### src/rtl/keypad_scan_pkg.sv
// Shared types and constants for the keypad scanner: FSM states, column strobes, idle row level.
// Pure declarations with no timing; nothing here exerts backpressure.
package keypad_pkg;

    typedef enum logic [1:0] {
        IDLE     = 2'd0,
        DEBOUNCE = 2'd1,
        PRESSED  = 2'd2,
        RELEASE  = 2'd3
    } kp_state_t;

    localparam logic [3:0] COL_RST  = 4'b1110;
    localparam logic [3:0] COL_1    = 4'b1101;
    localparam logic [3:0] COL_2    = 4'b1011;
    localparam logic [3:0] COL_3    = 4'b0111;
    localparam logic [3:0] ROW_IDLE = 4'b1111;

    function automatic logic [3:0] col_strobe(input logic [1:0] idx);
        logic [3:0] s;
        case (idx)
            2'd0:    s = COL_RST;
            2'd1:    s = COL_1;
            2'd2:    s = COL_2;
            default: s = COL_3;
        endcase
        return s;
    endfunction

endpackage

### src/rtl/keypad_scan_if.sv
// Keypad-side and display-side signals of the scanner; master is the scanner, slave the surroundings.
// Wires only: no latency and no flow control.
interface keypad_scan_if;
    logic [3:0] row;
    logic [3:0] col;
    logic [3:0] key;
    logic       key_valid;
    logic       key_held;
    logic [3:0] hex3;
    logic [3:0] hex2;
    logic [3:0] hex1;
    logic [3:0] hex0;

    modport master (
        input  row,
        output col, key, key_valid, key_held, hex3, hex2, hex1, hex0
    );

    modport slave (
        output row,
        input  col, key, key_valid, key_held, hex3, hex2, hex1, hex0
    );
endinterface

### src/rtl/keypad_scan_sync_2ff.sv
// Two-flop synchronizer for a bus of independently changing async bits; reset value is a parameter.
// Latency 2 clocks; no backpressure.
module sync_2ff #(
    parameter int           W       = 1,
    parameter logic [W-1:0] RST_VAL = '0
) (
    input  logic         clk,
    input  logic         rst_n,
    input  logic [W-1:0] d,
    output logic [W-1:0] q
);
    logic [W-1:0] meta;

    always_ff @(posedge clk or negedge rst_n) begin
        if (!rst_n) begin
            meta <= RST_VAL;
            q    <= RST_VAL;
        end else begin
            meta <= d;
            q    <= meta;
        end
    end
endmodule

### src/rtl/keypad_scan.sv
// 4x4 keypad scanner: strobes columns, debounces over whole scan frames, pulses key_valid once per press.
// key_valid lands 2 clocks after the frame-ending tick; no backpressure, each pulse is one cycle.
module keypad_scan
    import keypad_pkg::*;
#(
    parameter int N  = 18,
    parameter int DB = 3
) (
    input  logic          clk,
    input  logic          rst_n,
    keypad_scan_if.master kp
);
    localparam int CW = $clog2(DB + 1);

    logic [N-1:0]  q;
    logic          tick;
    logic [1:0]    cidx;
    logic [3:0]    col_q;
    logic [3:0]    rs;

    logic          samp_hit;
    logic [1:0]    samp_row;
    logic [3:0]    samp_code;
    logic          fhit;
    logic [3:0]    fcode;
    logic          nhit;
    logic [3:0]    ncode;

    logic          frame_done;
    logic          done_hit;
    logic [3:0]    done_code;

    kp_state_t     state;
    logic [CW-1:0] cnt;
    logic [CW-1:0] cnt_inc;
    logic [3:0]    cand;
    logic          acc_en;
    logic [3:0]    acc_code;

    logic [3:0]    key_q;
    logic          key_valid_q;
    logic          key_held_q;
    logic [3:0]    hex3_q, hex2_q, hex1_q, hex0_q;

    sync_2ff #(.W(4), .RST_VAL(ROW_IDLE)) u_row_sync (
        .clk   (clk),
        .rst_n (rst_n),
        .d     (kp.row),
        .q     (rs)
    );

    assign tick = (q == {N{1'b1}});

    // Downward scan leaves the lowest active-low row index in samp_row.
    always_comb begin
        samp_row = 2'd0;
        for (int r = 3; r >= 0; r--) begin
            if (!rs[r]) samp_row = 2'(r);
        end
    end

    assign samp_hit  = (rs != ROW_IDLE);
    assign samp_code = {samp_row, cidx};

    always_comb begin
        nhit  = fhit;
        ncode = fcode;
        if (samp_hit && (!fhit || (samp_code < fcode))) begin
            nhit  = 1'b1;
            ncode = samp_code;
        end
    end

    always_ff @(posedge clk or negedge rst_n) begin
        if (!rst_n) begin
            q          <= '0;
            cidx       <= 2'd0;
            col_q      <= COL_RST;
            fhit       <= 1'b0;
            fcode      <= 4'd0;
            done_hit   <= 1'b0;
            done_code  <= 4'd0;
            frame_done <= 1'b0;
        end else begin
            q          <= q + 1'b1;
            frame_done <= 1'b0;
            if (tick) begin
                cidx  <= cidx + 2'd1;
                col_q <= col_strobe(cidx + 2'd1);
                if (cidx == 2'd3) begin
                    done_hit   <= nhit;
                    done_code  <= ncode;
                    frame_done <= 1'b1;
                    fhit       <= 1'b0;
                    fcode      <= 4'd0;
                end else begin
                    fhit  <= nhit;
                    fcode <= ncode;
                end
            end
        end
    end

    assign cnt_inc = (cnt == CW'(DB)) ? cnt : cnt + 1'b1;

    // Acceptance is decided here so the history shift has a single source.
    always_comb begin
        acc_en   = 1'b0;
        acc_code = cand;
        if (frame_done) begin
            case (state)
                IDLE: begin
                    acc_en   = done_hit && (DB == 1);
                    acc_code = done_code;
                end
                DEBOUNCE: acc_en = done_hit && (done_code == cand) && (cnt_inc >= CW'(DB));
                default:  acc_en = 1'b0;
            endcase
        end
    end

    always_ff @(posedge clk or negedge rst_n) begin
        if (!rst_n) begin
            state       <= IDLE;
            cnt         <= '0;
            cand        <= 4'd0;
            key_q       <= 4'd0;
            key_valid_q <= 1'b0;
            key_held_q  <= 1'b0;
            hex3_q      <= 4'd0;
            hex2_q      <= 4'd0;
            hex1_q      <= 4'd0;
            hex0_q      <= 4'd0;
        end else begin
            key_valid_q <= 1'b0;
            if (frame_done) begin
                case (state)
                    IDLE: begin
                        if (done_hit) begin
                            cand  <= done_code;
                            cnt   <= CW'(1);
                            state <= DEBOUNCE;
                        end
                    end
                    DEBOUNCE: begin
                        if (done_hit && (done_code == cand)) cnt <= cnt_inc;
                        else                                 state <= IDLE;
                    end
                    PRESSED: begin
                        if (!done_hit) begin
                            cnt <= CW'(1);
                            if (DB == 1) begin
                                state      <= IDLE;
                                key_held_q <= 1'b0;
                            end else begin
                                state <= RELEASE;
                            end
                        end
                    end
                    RELEASE: begin
                        if (done_hit) begin
                            state <= PRESSED;
                        end else begin
                            cnt <= cnt_inc;
                            if (cnt_inc >= CW'(DB)) begin
                                state      <= IDLE;
                                key_held_q <= 1'b0;
                            end
                        end
                    end
                    default: state <= IDLE;
                endcase
                if (acc_en) begin
                    state       <= PRESSED;
                    key_q       <= acc_code;
                    key_valid_q <= 1'b1;
                    key_held_q  <= 1'b1;
                    hex3_q      <= hex2_q;
                    hex2_q      <= hex1_q;
                    hex1_q      <= hex0_q;
                    hex0_q      <= acc_code;
                end
            end
        end
    end

    assign kp.col       = col_q;
    assign kp.key       = key_q;
    assign kp.key_valid = key_valid_q;
    assign kp.key_held  = key_held_q;
    assign kp.hex3      = hex3_q;
    assign kp.hex2      = hex2_q;
    assign kp.hex1      = hex1_q;
    assign kp.hex0      = hex0_q;
endmodule
### src/flat_wrapper.sv
// flat-port wrapper written by rule: the top's interface ports become plain ports
module keypad_scan_flat import keypad_pkg::*;
#(
    parameter int N  = 18,
    parameter int DB = 3
)
  (clk, rst_n, kp_row, kp_col, kp_key, kp_key_valid, kp_key_held, kp_hex3, kp_hex2, kp_hex1, kp_hex0);
  keypad_scan_if kp_i ();
  input  logic clk;
  input  logic rst_n;
  input wire logic [$bits(kp_i.row)-1:0] kp_row;
  output wire logic [$bits(kp_i.col)-1:0] kp_col;
  output wire logic [$bits(kp_i.key)-1:0] kp_key;
  output wire logic [$bits(kp_i.key_valid)-1:0] kp_key_valid;
  output wire logic [$bits(kp_i.key_held)-1:0] kp_key_held;
  output wire logic [$bits(kp_i.hex3)-1:0] kp_hex3;
  output wire logic [$bits(kp_i.hex2)-1:0] kp_hex2;
  output wire logic [$bits(kp_i.hex1)-1:0] kp_hex1;
  output wire logic [$bits(kp_i.hex0)-1:0] kp_hex0;
  assign kp_i.row = kp_row;
  assign kp_col = kp_i.col;
  assign kp_key = kp_i.key;
  assign kp_key_valid = kp_i.key_valid;
  assign kp_key_held = kp_i.key_held;
  assign kp_hex3 = kp_i.hex3;
  assign kp_hex2 = kp_i.hex2;
  assign kp_hex1 = kp_i.hex1;
  assign kp_hex0 = kp_i.hex0;
  keypad_scan #(.N(N), .DB(DB)) u_core (.clk(clk), .rst_n(rst_n), .kp(kp_i));
endmodule
### config.mk
export PLATFORM = ihp-sg13g2
export DESIGN_NAME = keypad_scan_flat
export DESIGN_NICKNAME = d
export VERILOG_FILES = /design/src/rtl/keypad_scan_pkg.sv /design/src/rtl/keypad_scan_if.sv /design/src/rtl/keypad_scan_sync_2ff.sv /design/src/rtl/keypad_scan.sv /design/src/flat_wrapper.sv
export SDC_FILE = /design/constraint.sdc
export NUM_CORES = 1
export LEC_CHECK = 0
export BUFFER_PORTS_ARGS = -buffer_cell sg13g2_buf_4
export CAP_MARGIN = 20
export CORE_ASPECT_RATIO = 1.2
export CORE_MARGIN = 25
export CORE_UTILIZATION = 30
export DETAILED_ROUTE_END_ITERATION = 12
export HOLD_SLACK_MARGIN = 0.12
export SLEW_MARGIN = 5
export SYNTH_ARGS = -nofsm -noshare
export SYNTH_HDL_FRONTEND = slang
export SYNTH_SLANG_ARGS = --single-unit
### constraint.sdc
create_clock -name clk -period 3.9 [get_ports clk]
set_input_delay 0.195 -clock clk [delete_from_list [all_inputs] [get_ports clk]]
set_output_delay 0.195 -clock clk [all_outputs]
set_load 0.01 [all_outputs]
==> impl_summary.md, run 1 <==
Status
The flow ran to the end, but the final reports show violations. The checks that failed: fanout limit.

Synth
For this run, the number of Yosys warnings is 1. The number of storage elements in the synthesis netlist is between 60 and 70. The portion of synthesized area spent on multiplexers is roughly 6%.

Yosys attributes the largest share of cell area to dfrbpq_1 63%, mux2_1 5.4%, xnor2_1 3.5%. In the synthesized netlist, the cells that appear most often are 69 x dfrbpq_1, 20 x inv_1, 20 x o21ai_1, 18 x nand2_1. The biggest area contributor in the post-synthesis netlist is dfrbpq_1.

The complex-gate fraction of the synthesized area is about 6.4%. The net count of the mapped netlist is 264. The synthesized-area fraction occupied by and/or/nand/nor cells is between 10% and 20%. The synthesized netlist devotes around 6.5% of its cell area to XOR and XNOR gates. The average cell area after synthesis is 20.8 µm². After synthesis, the largest family of logic cells by area is simple AND/OR/NAND/NOR gates. In the synthesized netlist the dominant register cell turns out to be dfrbpq_1. The top-area cell type share of the netlist area is approximately 63%. The register area share after synthesis is between 60% and 70%. The count of mapped cells out of synthesis is 258. The count of different cell masters after synthesis is 30. Yosys instantiated no cell more often than dfrbpq_1. The netlist area before placement is around 5400 µm².

Floorplan
The overall die height is 196 µm. The flow inserted 0 tap cells. The total core area is around 17000 µm². The die covers between 30000 and 40000 µm². The floorplan has 38 rows. 32 I/O pins were placed. From left edge to right edge, the die measures 172 µm. The initial cell density of the core is ~31%.

Finish
The layout has 1043 filler cells. The number of nets in the final layout is between 300 and 400. Relative to the synthesized area, the layout overhead comes to 24.9%. The post-route netlist has 16.6% of its cells at a drive strength greater than 1. Summing all multi-input logic gate instances after layout gives ~1800 µm². The count of cells in the finished layout, fillers not included, comes to between 300 and 400. The diode insertion count for antenna repair is 0.

The sequential cells in the finished layout cover a total of 3380 µm².

Critical path
At the worst endpoint, the arrival time is 2000 ps. The worst register-to-register path begins at u_core.q[0]. The critical path goes through nand4_1, nor4_2, nand3_1, nor2_2, buf_1, mux2_2. The sort of element at the start of the critical path is a flop. The critical path is of the reg2reg type. The worst setup path is captured at a flop.

The depth of the worst register-to-register path is 6. The top cell family by delay on the critical path is simple AND/OR/NAND/NOR gates. The library cell contributing the largest single delay on the critical path is nand3_1.

The worst stage delay on the critical path is approximately 320 ps. STA puts the critical path data required time at approximately 4100 ps. The buffers plus inverters on the worst setup path is 1. The biggest fanout along the worst timing path is 8. The reg-to-reg critical path endpoint is u_core.done_code[2]. The setup slack of the worst register-to-register path is roughly 2100 ps.

Drt
The initial detailed-routing violation count is 53. The wire length per cell is between 20 and 25 µm. The final route contains around 1900 vias.

The number of nets with antenna violations after detailed routing is 0. The length of the first detailed-routing pass in iterations is 4. The routed design has about 7.6 mm of wire. Using the TritonRoute via totals, the vias-per-cell ratio works out to 5.74. The total DRC errors in the routed layout is 0.

CTS
Clock tree synthesis inserted a total of 17 buffers. The clock tree from TritonCTS is done. After clock tree synthesis, the clock-pin slew on the worst setup and hold paths is ~30 ps.

The cell sitting at the root of the clock tree is a buf_8. Counting along the longest clock path gives a buffer depth of 2. The number of clock sinks is 69.

In this run the number of H-tree levels came out at 4. At the later pin of the worst-skew pair, clock insertion delay measures 290 ps.

Global routing
The via count of the first global-routing pass is between 1500 and 2000. Entering global routing, the biggest net connects 17 pins. In the global route stage, overall resource usage came out at under 10%. The global-route wire length before repair is 12.2 mm. The total congestion overflow after global routing is 0. The initial antenna violation count came to 0.

Placed design
At the end of routability-driven placement, the weighted congestion stood at 0.495. The number of placed instances, taps included, is roughly 290. Input and output buffers added on the ports amount to 31. The HPWL after detailed placement is 5.56 mm.

STA
The final-layout worst hold slack is between 150 and 200 ps. The max-fanout violation count is 1. Dividing the final minimum period by the clock period gives between 40% and 50%. Derived from the worst setup path, the maximum achievable clock frequency is 0.548 GHz. The setup TNS after final layout is 0 ps. The final hold violation count is 0. Setup violations remaining at the end of the flow were counted as 0. For the pin with the worst max-slew slack, the measured transition is roughly 480 ps. After layout, the minimum clock period comes to 1820 ps. The total count of max-transition violations in the final report is 0.

The clock arrives with around 5.1 ps of skew. Setup repair after global routing left no endpoint under its margin. The relative slew slack is 80.9%.

Power and ir drop
Summed over all cells, the static leakage comes to 724 nW. The overall power is 0.00184 W. Power spread over the standard cell area amounts to 275 nW/µm². IR analysis of the VDD net gives a maximum drop of approximately 0.0022 V.

Min path
The kind of path behind the tightest hold check is reg2reg. The terminating pin of the worst hold path is u_core.u_row_sync.q[1]. The worst hold path begins at u_core.u_row_sync.meta[1]. The worst hold path was traced through 0 stages.

Job
Max-cap violations in this run came to 0.
## report_power, final
group	total, W	internal [W]	switching (W)
Combinational	0.0000196	0.00000751	0.0000121
Sequential	0.000956	0.000955	0.000000936
Clock	0.000864	0.000621	0.000243
Total	0.00184	0.00158	0.000256
## final cells by class
cell class | count | area share, %
Clock buffer | 17 | 11.2
Clock inverter | 11 | 0.895
Sequential cell | 69 | 50.5
Inverter | 20 | 1.63
Multi-Input combinational cell | 158 | 26.3
Timing Repair Buffer | 51 | 9.43
## what timing repair did
action | 4_1_cts | 5_1_grt
resized for setup | 0 | 0
setup buffers | 0 | 0
hold endpoints to repair | 4 | 0
hold buffers | 4 | 0
## worst register-to-register path, stage delays in order (launching register included)
cell and delay, ps:
dfrbpq_1 230, nand4_1 270, nor4_2 270, nand3_1 320, nor2_2 210, buf_1 200
mux2_2 210
## layer usage
metal	vias to the layer above	GRT usage (%)	wire (µm)
Metal5	-	0	0
Metal4	0	0	14
Metal3	6	5.50	3470
Metal1	1058	-	-
Metal2	807	7.59	4070
## registers in the layout, summed over array words and instances, names as in the netlist, 2 cells and up
register                count
u_core.kp.hex2              4
u_core.cnt                  2
u_core.state                2
u_core.u_row_sync.q         4
u_core.kp.hex3              4
u_core.done_code            4
u_core.kp.col               4
u_core.cand                 4
u_core.q                   18
u_core.kp.hex1              4
u_core.u_row_sync.meta      4
u_core.kp.key               4
u_core.fcode                4
u_core.cidx                 2
## worst max-delay path by stage
stage                 from                  end  slack [ps]  depth (start not counted)
2_1_floorplan  u_core.q[0]  u_core.done_code[3]        2590                          6
3_3_place_gp   u_core.q[0]  u_core.done_code[2]        2190                          6
3_5_place_dp   u_core.q[0]  u_core.done_code[3]        2090                          6
4_1_cts        u_core.q[0]  u_core.done_code[2]        2070                          6
5_1_grt        u_core.q[0]  u_core.done_code[2]        1940                          6
6_report       u_core.q[0]  u_core.done_code[2]        2080                          6
## kinds of logic after synthesis
group	Yosys count
mux	18
xor+xnor	24
buf+inv	31
compound gates	36
flops	69
simple gates	80
## stage by stage
step	utilization, %	instance area [µm²]	worst slack (ps)
floorplan	-	5360	2590
global placement	33.4	5820	2190
detailed placement	33.4	5820	2090
CTS	38.4	6690	2070
global route	38.4	6690	1940
finish	38.4	6690	2080
## cells in the final DEF, fill, tap and decap left out, types with 2 or more instances in the layout
cell / instances
a21oi_1: 12
dlygate4sd3_1: 4
and3_1: 4
a221oi_1: 3
inv_1: 31
or2_1: 2
mux2_2: 2
nand3_1: 11
buf_4: 31
and2_1: 2
nor4_1: 2
nor3_1: 5
xnor2_1: 13
o21ai_1: 20
nand4_1: 6
nor4_2: 2
nor2b_1: 6
xor2_1: 11
buf_1: 16
and4_1: 2
mux2_1: 16
nor2_1: 16
buf_16: 16
nand2_1: 18
dfrbpq_1: 69
No activity file was read; power rests on OpenSTA's default activity.
==> inputs of run 2 (changes only) <==
Clock period 3.9 ns to 1.65 ns, I/O delays scaled along.
==> run 2 against run 1 <==
The flow still finishes with violations (fanout limit). Final cell count increased by 2.8%. Routed wire length is 3.4% higher. Fmax grew 30%. Via count grew 1.0%. Worst setup slack worse by 1800 ps. Combinational power grew to 2.5 times the previous value. Non-clock buffer count rose by 9. Utilization is 0.43 points higher. Critical endpoint is now u_core.fcode[1]. Highest routed layer unchanged.
==> impl_summary.md, run 2 (synthesis results as in run 1) <==
Status
The flow ran to the end, but the final reports show violations. The final reports fail on fanout limit.

CTS
The clock tree buffer depth is 2. Buffers inserted during clock tree synthesis total 17. Gates resized during post-CTS repair numbered 0.

The insertion delay of the later-clocked pin in the worst-skew pair is around 300 ps. CTS placed an instance of buf_8 at the clock tree root. TritonCTS built the clock tree.

The H-tree was split into 4 levels. Clock-pin slew was measured on the worst setup and hold paths at 30 ps. Counting every sink on the clock net gives 69.

For this design, the CTS-stage hold fixing added 5 buffers. After clock tree synthesis, the setup repair step added 0 buffers.

STA
The relative slew slack is 88.4%. The max-fanout violation count is 1. Setup repair after global routing left no endpoint under its margin.

The final worst-path cycle share is between 80% and 90%. The final clock skew is roughly 8 ps. The setup TNS after final layout is 0 ps. The final hold violation count is 0.

The slew at the pin closest to its max-slew limit is between 200 and 300 ps. The total count of max-transition violations in the final report came to 0. The routed design could run at a clock period as short as about 1400 ps. The peak clock frequency supported by timing is around 0.71 GHz. Setup violations remaining at the end of the flow were counted as 0.

Finish
The number of nets in the final layout is approximately 330. The most common cell after layout, fill and taps aside is dfrbpq_1. Relative to the synthesized area, the layout overhead comes to 26.3%.

The register with the most flip-flops in the layout has 18 of them. The register containing the most flip-flops in the final layout is u_core.q. The repair_antennas step left the layout with diodes totalling 0.

Of the cells placed in the final design, the portion with a size suffix greater than 1 is 16.1%. The library cells used most frequently in the layout, excluding fill and tap cells, are 69 x dfrbpq_1, 31 x inv_1, 31 x buf_4, 24 x buf_1, 20 x o21ai_1. Excluding fillers, the count of instances in the completed layout stands at 335.

Drt
The total DRC errors in the routed layout is 0. The length of the first detailed-routing pass in iterations is 4. The number of nets with antenna violations after detailed routing is 0. The total Metal3 wirelength after detailed routing is 3.55 mm.

The initial detailed-routing violation count is 83. The routed layout has between 1500 and 2000 vias. After detailed routing, the total wire length is roughly 8 mm. After detailed routing, the wire length on Metal2 is between 4 and 5 mm. Summed over all nets, wire length on Metal4 after detailed routing comes to 42 µm. Dividing the detail-routed wire length by the instance count gives around 23 µm. In the routed layout, each cell is associated on average with a via count of 5.64.

Critical path
The data required time at the worst endpoint is around 1800 ps. The worst setup path is of the reg2reg kind. The setup slack of the worst register-to-register path is 250 ps.

For this run, the slowest stage of the critical path takes between 200 and 300 ps. STA classifies the critical path startpoint as a flop. The startpoint of the worst register-to-register path is u_core.q[0]. Among all stages on the critical path, the largest delay is contributed by and3_1. In this run the worst setup path begins at u_core.q[0]. The critical path arrival is roughly 1600 ps. The signal on the critical path passes through nand4_1, nor4_2, and3_1, nand2_1, a221oi_1. The nature of the critical path endpoint is a flop. Of all nets on the critical path, the largest fanout is 7.

Floorplan
The x dimension of the die is between 150 and 200 µm. The die is ~200 µm tall. The floorplan has 38 rows.

The initial utilization of the core area, before any placement, comes to around 31%. The total core area is roughly 17000 µm². The area of the die is between 30000 and 40000 µm². During tapcell insertion the tool placed 0 well taps. The I/O pin count is 32.

Job
Across the run, the number of max-cap violations was 0.

Power and ir drop
For this design the ratio of total power to cell area is 645 nW/µm². The worst vdd rail ir drop is 0.00924 V. In this run the static leakage power is just over 700 nW.

Global routing
The Metal3 capacity usage during global routing is roughly 5.5%. Global routing used 3.45% of the available tracks. The global-route wire length before repair is 12.8 mm.

The busiest layer in global routing is Metal2. For this run, global-route usage on Metal4 was measured as 0%. The initial antenna violation count is 0. The global-route track usage on Metal2 is under 10%. The via count of the first global-routing pass is approximately 2000. The pin count of the biggest net entering global routing is 17. The total congestion overflow after global routing is 0.

Placed design
The congestion estimate from routability-driven global placement came to 0.496. Port buffering added 31 buffers. Once detailed placement completed, the half-perimeter wirelength came to roughly 5.7 mm.

The number of placed cells counting well taps is 302.

Min path
The worst hold path begins at u_core.u_row_sync.meta[3]. The kind of path behind the tightest hold check is reg2reg.
-- run 2: cell types whose count changed in the layout (fill, tap and decap cells not counted), sizes merged --
| cell | previous run | this run |
|---|---|---|
| dlygate4sd3 | 4 | 5 |
| buf | 64 | 72 |
-- run 2: through the flow --
stage	instance area, µm²	power (W)	setup slack (ps)	hold slack, ps	utilization, %
2_1_floorplan	5360	0.00229	336	133	-
3_3_place_gp	5880	0.00232	278	184	33.7
3_5_place_dp	5880	0.00232	231	184	33.7
4_1_cts	6770	0.00441	216	192	38.8
5_1_grt	6770	0.00449	108	196	38.8
6_report	6770	0.00436	246	190	38.8
-- run 2: path summary, 6_finish.rpt --
check | end | depth (start not counted)
hold reg to reg | u_core.u_row_sync.q[3] | 0
max in group asynchronous | u_core.done_code[2] | 5
setup / recovery | u_core.fcode[1] | 5
setup reg to reg | u_core.fcode[1] | 5
hold / removal | u_core.u_row_sync.q[3] | 0
min in group asynchronous | u_core.u_row_sync.meta[2] | 2
-- run 2: layer usage --
| metal | vias up | share of wire, % |
|---|---|---|
| Metal2 | 803 | 54 |
| Metal1 | 1079 | - |
| Metal3 | 8 | 45 |
| Metal4 | 0 | 0.54 |
| Metal5 | - | 0 |
-- run 2: area by class of cell --
type | instances | area, µm²
clock buffer | 17 | 749
clock inverter | 11 | 59.9
fill | 1067 | 10700
inverter | 20 | 109
multi-input combinational | 158 | 1760
sequential | 69 | 3380
timing repair buffer | 60 | 706
-- run 2: critical path: cells and delay by family (launching register included) --
kind	cells	cell delay, ps
and+or+nand+nor	4	840
DFF	1	240
AOI/OAI and AO/OA	1	180
-- run 2: power by group --
group	total [W]	switching (W)	internal, W
clock	0.00206	0.000587	0.00147
combinational	0.0000498	0.0000296	0.0000202
sequential	0.00226	0.00000213	0.00226
total	0.00436	0.000618	0.00375
==> inputs of run 3 (changes only) <==
==> constraint.sdc (replaced) <==
create_clock -name clk -period 1.65 [get_ports clk]
set_input_delay 0.33 -clock clk [delete_from_list [all_inputs] [get_ports clk]]
set_output_delay 0.33 -clock clk [all_outputs]
set_load 0.01 [all_outputs]
==> run 3 against run 2 <==
Largest power group unchanged. Critical endpoint is now u_core.kp.col[2]. Critical path type unchanged. The flow still finishes with violations (fanout limit). Total power decreased by 0.23%. Die area unchanged. Via count increased by 0.32%. First-iteration DRC count decreased by 41%. Highest routed layer unchanged. Cell area decreased by 1.1%. Clock power about the same.
==> impl_summary.md, run 3 (synthesis results as in run 1) <==
STA
Setup slack on the critical path of the routed design comes to roughly 230 ps. The final hold violation count is 0. The max-fanout violation count is 1. The total count of max-transition violations in the final report is 0. After layout, the minimum clock period comes to between 1000 and 1500 ps. Between clock sinks in the finished design, the worst skew comes to just under 5 ps. Based on the critical path, the design can be clocked at up to approximately 0.70 GHz. Adding up every negative setup slack in the final design gives 0 ps. The final number of setup-violating endpoints is 0.

The worst pin sits at a relative slew slack of between 80 and 90%. The final-layout worst hold slack is approximately 160 ps. At the pin with the least slew margin, the transition time is approximately 280 ps.

Setup repair after global routing left no endpoint under its margin. The final worst-path cycle share is 86.2%.

Min path
The hold path depth is 2. The origin of the worst min-delay path is kp_row[1]. The terminating pin of the worst hold path is u_core.u_row_sync.meta[1]. The tightest min-delay check is of the in2reg type.

Drt
The detailed router put a total of approximately 4 mm of wire on Metal2. The count of nets left with antenna violations once routing finished came out at 0. After detailed routing, the number of remaining DRC violations is 0. After detailed routing, the average wire length per cell comes to roughly 23 µm. In the detailed route, the total length drawn on Metal4 is between 20 and 25 µm. The detailed router finished its first iteration with 49 violations. The detailed-route wire length is around 7.7 mm. The total Metal3 wirelength after detailed routing is around 3.7 mm.

Before antenna repair, the detailed router went through 4 iterations. The detailed router placed about 1900 vias in this run. Using the TritonRoute via totals, the vias-per-cell ratio works out to around 5.8.

Finish
The library cells used most frequently in the layout, excluding fill and tap cells, are 69 x dfrbpq_1, 33 x buf_4, 31 x inv_1, 20 x o21ai_1, 20 x buf_1. The core occupancy in the finished layout is 38.4%. Leaving out fill and tap cells, the most frequent cell in the layout is dfrbpq_1.

The synthesis-to-layout area growth is 24.9%. The register with the most flip-flops in the layout has 18 of them. The register containing the most flip-flops in the final layout is u_core.q. After the last flow step, the layout net total stands at 326. The multi-input combinational cells in the finished layout cover a total of 1760 µm².

The number of antenna diodes in the final layout is 0. The final-layout fill cell count is approximately 1100. Cells with a size suffix above 1 make up roughly 17% of the layout. The sequential cells in the finished layout cover a total of between 3000 and 4000 µm².

CTS
The number of clock sinks is between 60 and 70. Post-CTS timing repair inserted 0 buffers for setup. The level count of the clock H-tree is 4. Counting the buffers created by CTS gives 17. In this run the clock root is driven by a buf_8. After clock tree synthesis, the repair step resized 0 gates. The number of hold-repair buffers added at the cts stage is 0. The later pin in the worst-skew pair is clocked with a latency of approximately 290 ps. After clock tree synthesis, the clock-pin slew on the worst setup and hold paths is 30 ps. The clock passes through at most 2 buffers.

The clock tree from TritonCTS is done.

Critical path
In this run the worst path has a maximum fanout of 7. STA classifies the critical path endpoint as a flop. The critical path is of the reg2reg type. At the worst endpoint, the required time is roughly 1800 ps. The startpoint of the worst register-to-register path is u_core.q[0]. Data arrives at the worst endpoint at 1580 ps. The number of cells on the worst reg-to-reg path is 6. The setup slack of the worst register-to-register path is between 200 and 250 ps. The reg-to-reg critical path endpoint is u_core.kp.col[2]. The sort of element at the start of the critical path is a flop.

Floorplan
In this run the vertical extent of the chip is a little under 200 µm. Pin placement for this block handled 32 I/O pins. The total core area is ~17000 µm². The die covers between 30000 and 40000 µm².

The initialized floorplan defines 38 standard-cell rows. The x dimension of the die is ~170 µm. The number of tap instances is 0.

For this configuration, the core starts out at a cell density of a little under a third.

Global routing
The via count of the first global-routing pass came to about 2000. The total global routing track utilization is ~3.4%. The total overflow left after global routing is 0.

The global-route wire length before repair is 12.5 mm. The pin count of the biggest net entering global routing is 17. The initial antenna violation count is 0.

Power and ir drop
Across the VDD grid, the largest voltage drop is around 0.0068 V. For this design the ratio of total power to cell area is 650 nW/µm². The leakage dissipation is about 700 nW.

Placed design
The weighted congestion reported at the end of routability-driven placement is between 0.4 and 0.5. The port buffer count is 31. The half-perimeter wire length after detailed placement is about 5.7 mm.

Before CTS, the worst setup slack after placement is around 230 ps.

Job
The reported max-cap violation count is 0.

Status
The final reports fail on fanout limit. The flow ran to the end, but the final reports show violations.
==> run 3: cell count changes in the layout (fill, tap and decap cells not counted), sizes merged <==
cell | previous run | this run
dlygate4sd3 | 5 | 0
buf | 72 | 71
==> run 3: where the power goes <==
| part | internal (W) | switching (W) |
|---|---|---|
| registers | 0.00226 | 0.00000208 |
| clock network | 0.00147 | 0.000585 |
| logic | 0.0000135 | 0.0000283 |
| total | 0.00374 | 0.000616 |
==> run 3: how the worst max path moves through the flow <==
stage	from	end	cells after the start
floorplan	u_core.q[0]	u_core.done_code[3]	6
global placement	u_core.q[0]	u_core.kp.col[3]	6
detailed placement	u_core.q[0]	u_core.kp.col[2]	6
CTS	u_core.q[0]	u_core.kp.col[2]	6
global route	u_core.q[0]	u_core.kp.col[2]	6
finish	u_core.q[0]	u_core.kp.col[2]	6
==> run 3: worst max-delay path: stages (launching register included) <==
cell and delay, ps:
dfrbpq_1 230, nand4_1 190, nor4_2 260, and3_1 280, buf_1 160, nand3_1 110, o21ai_1 70
==> run 3: area by class of cell <==
type	count	share of cell area, %
sequential	69	50.5
timing repair buffer	54	9.46
inverter	20	1.63
multi-input combinational	158	26.3
clock buffer	17	11.2
clock inverter	11	0.894
==> run 3: routing by layer <==
metal,GRT usage (%),part of all wire [%]
Metal5,0,0
Metal4,0,0.29
Metal3,5.85,48
Metal2,7.77,52
==> run 3: stage by stage <==
step                std cells  total power [W]  instance area, µm²
floorplan                 258          0.00229                5360
global placement          301          0.00232                5890
detailed placement        301          0.00232                5890
CTS                       329          0.00439                6700
global route              329          0.00446                6700
finish                    329          0.00435                6700
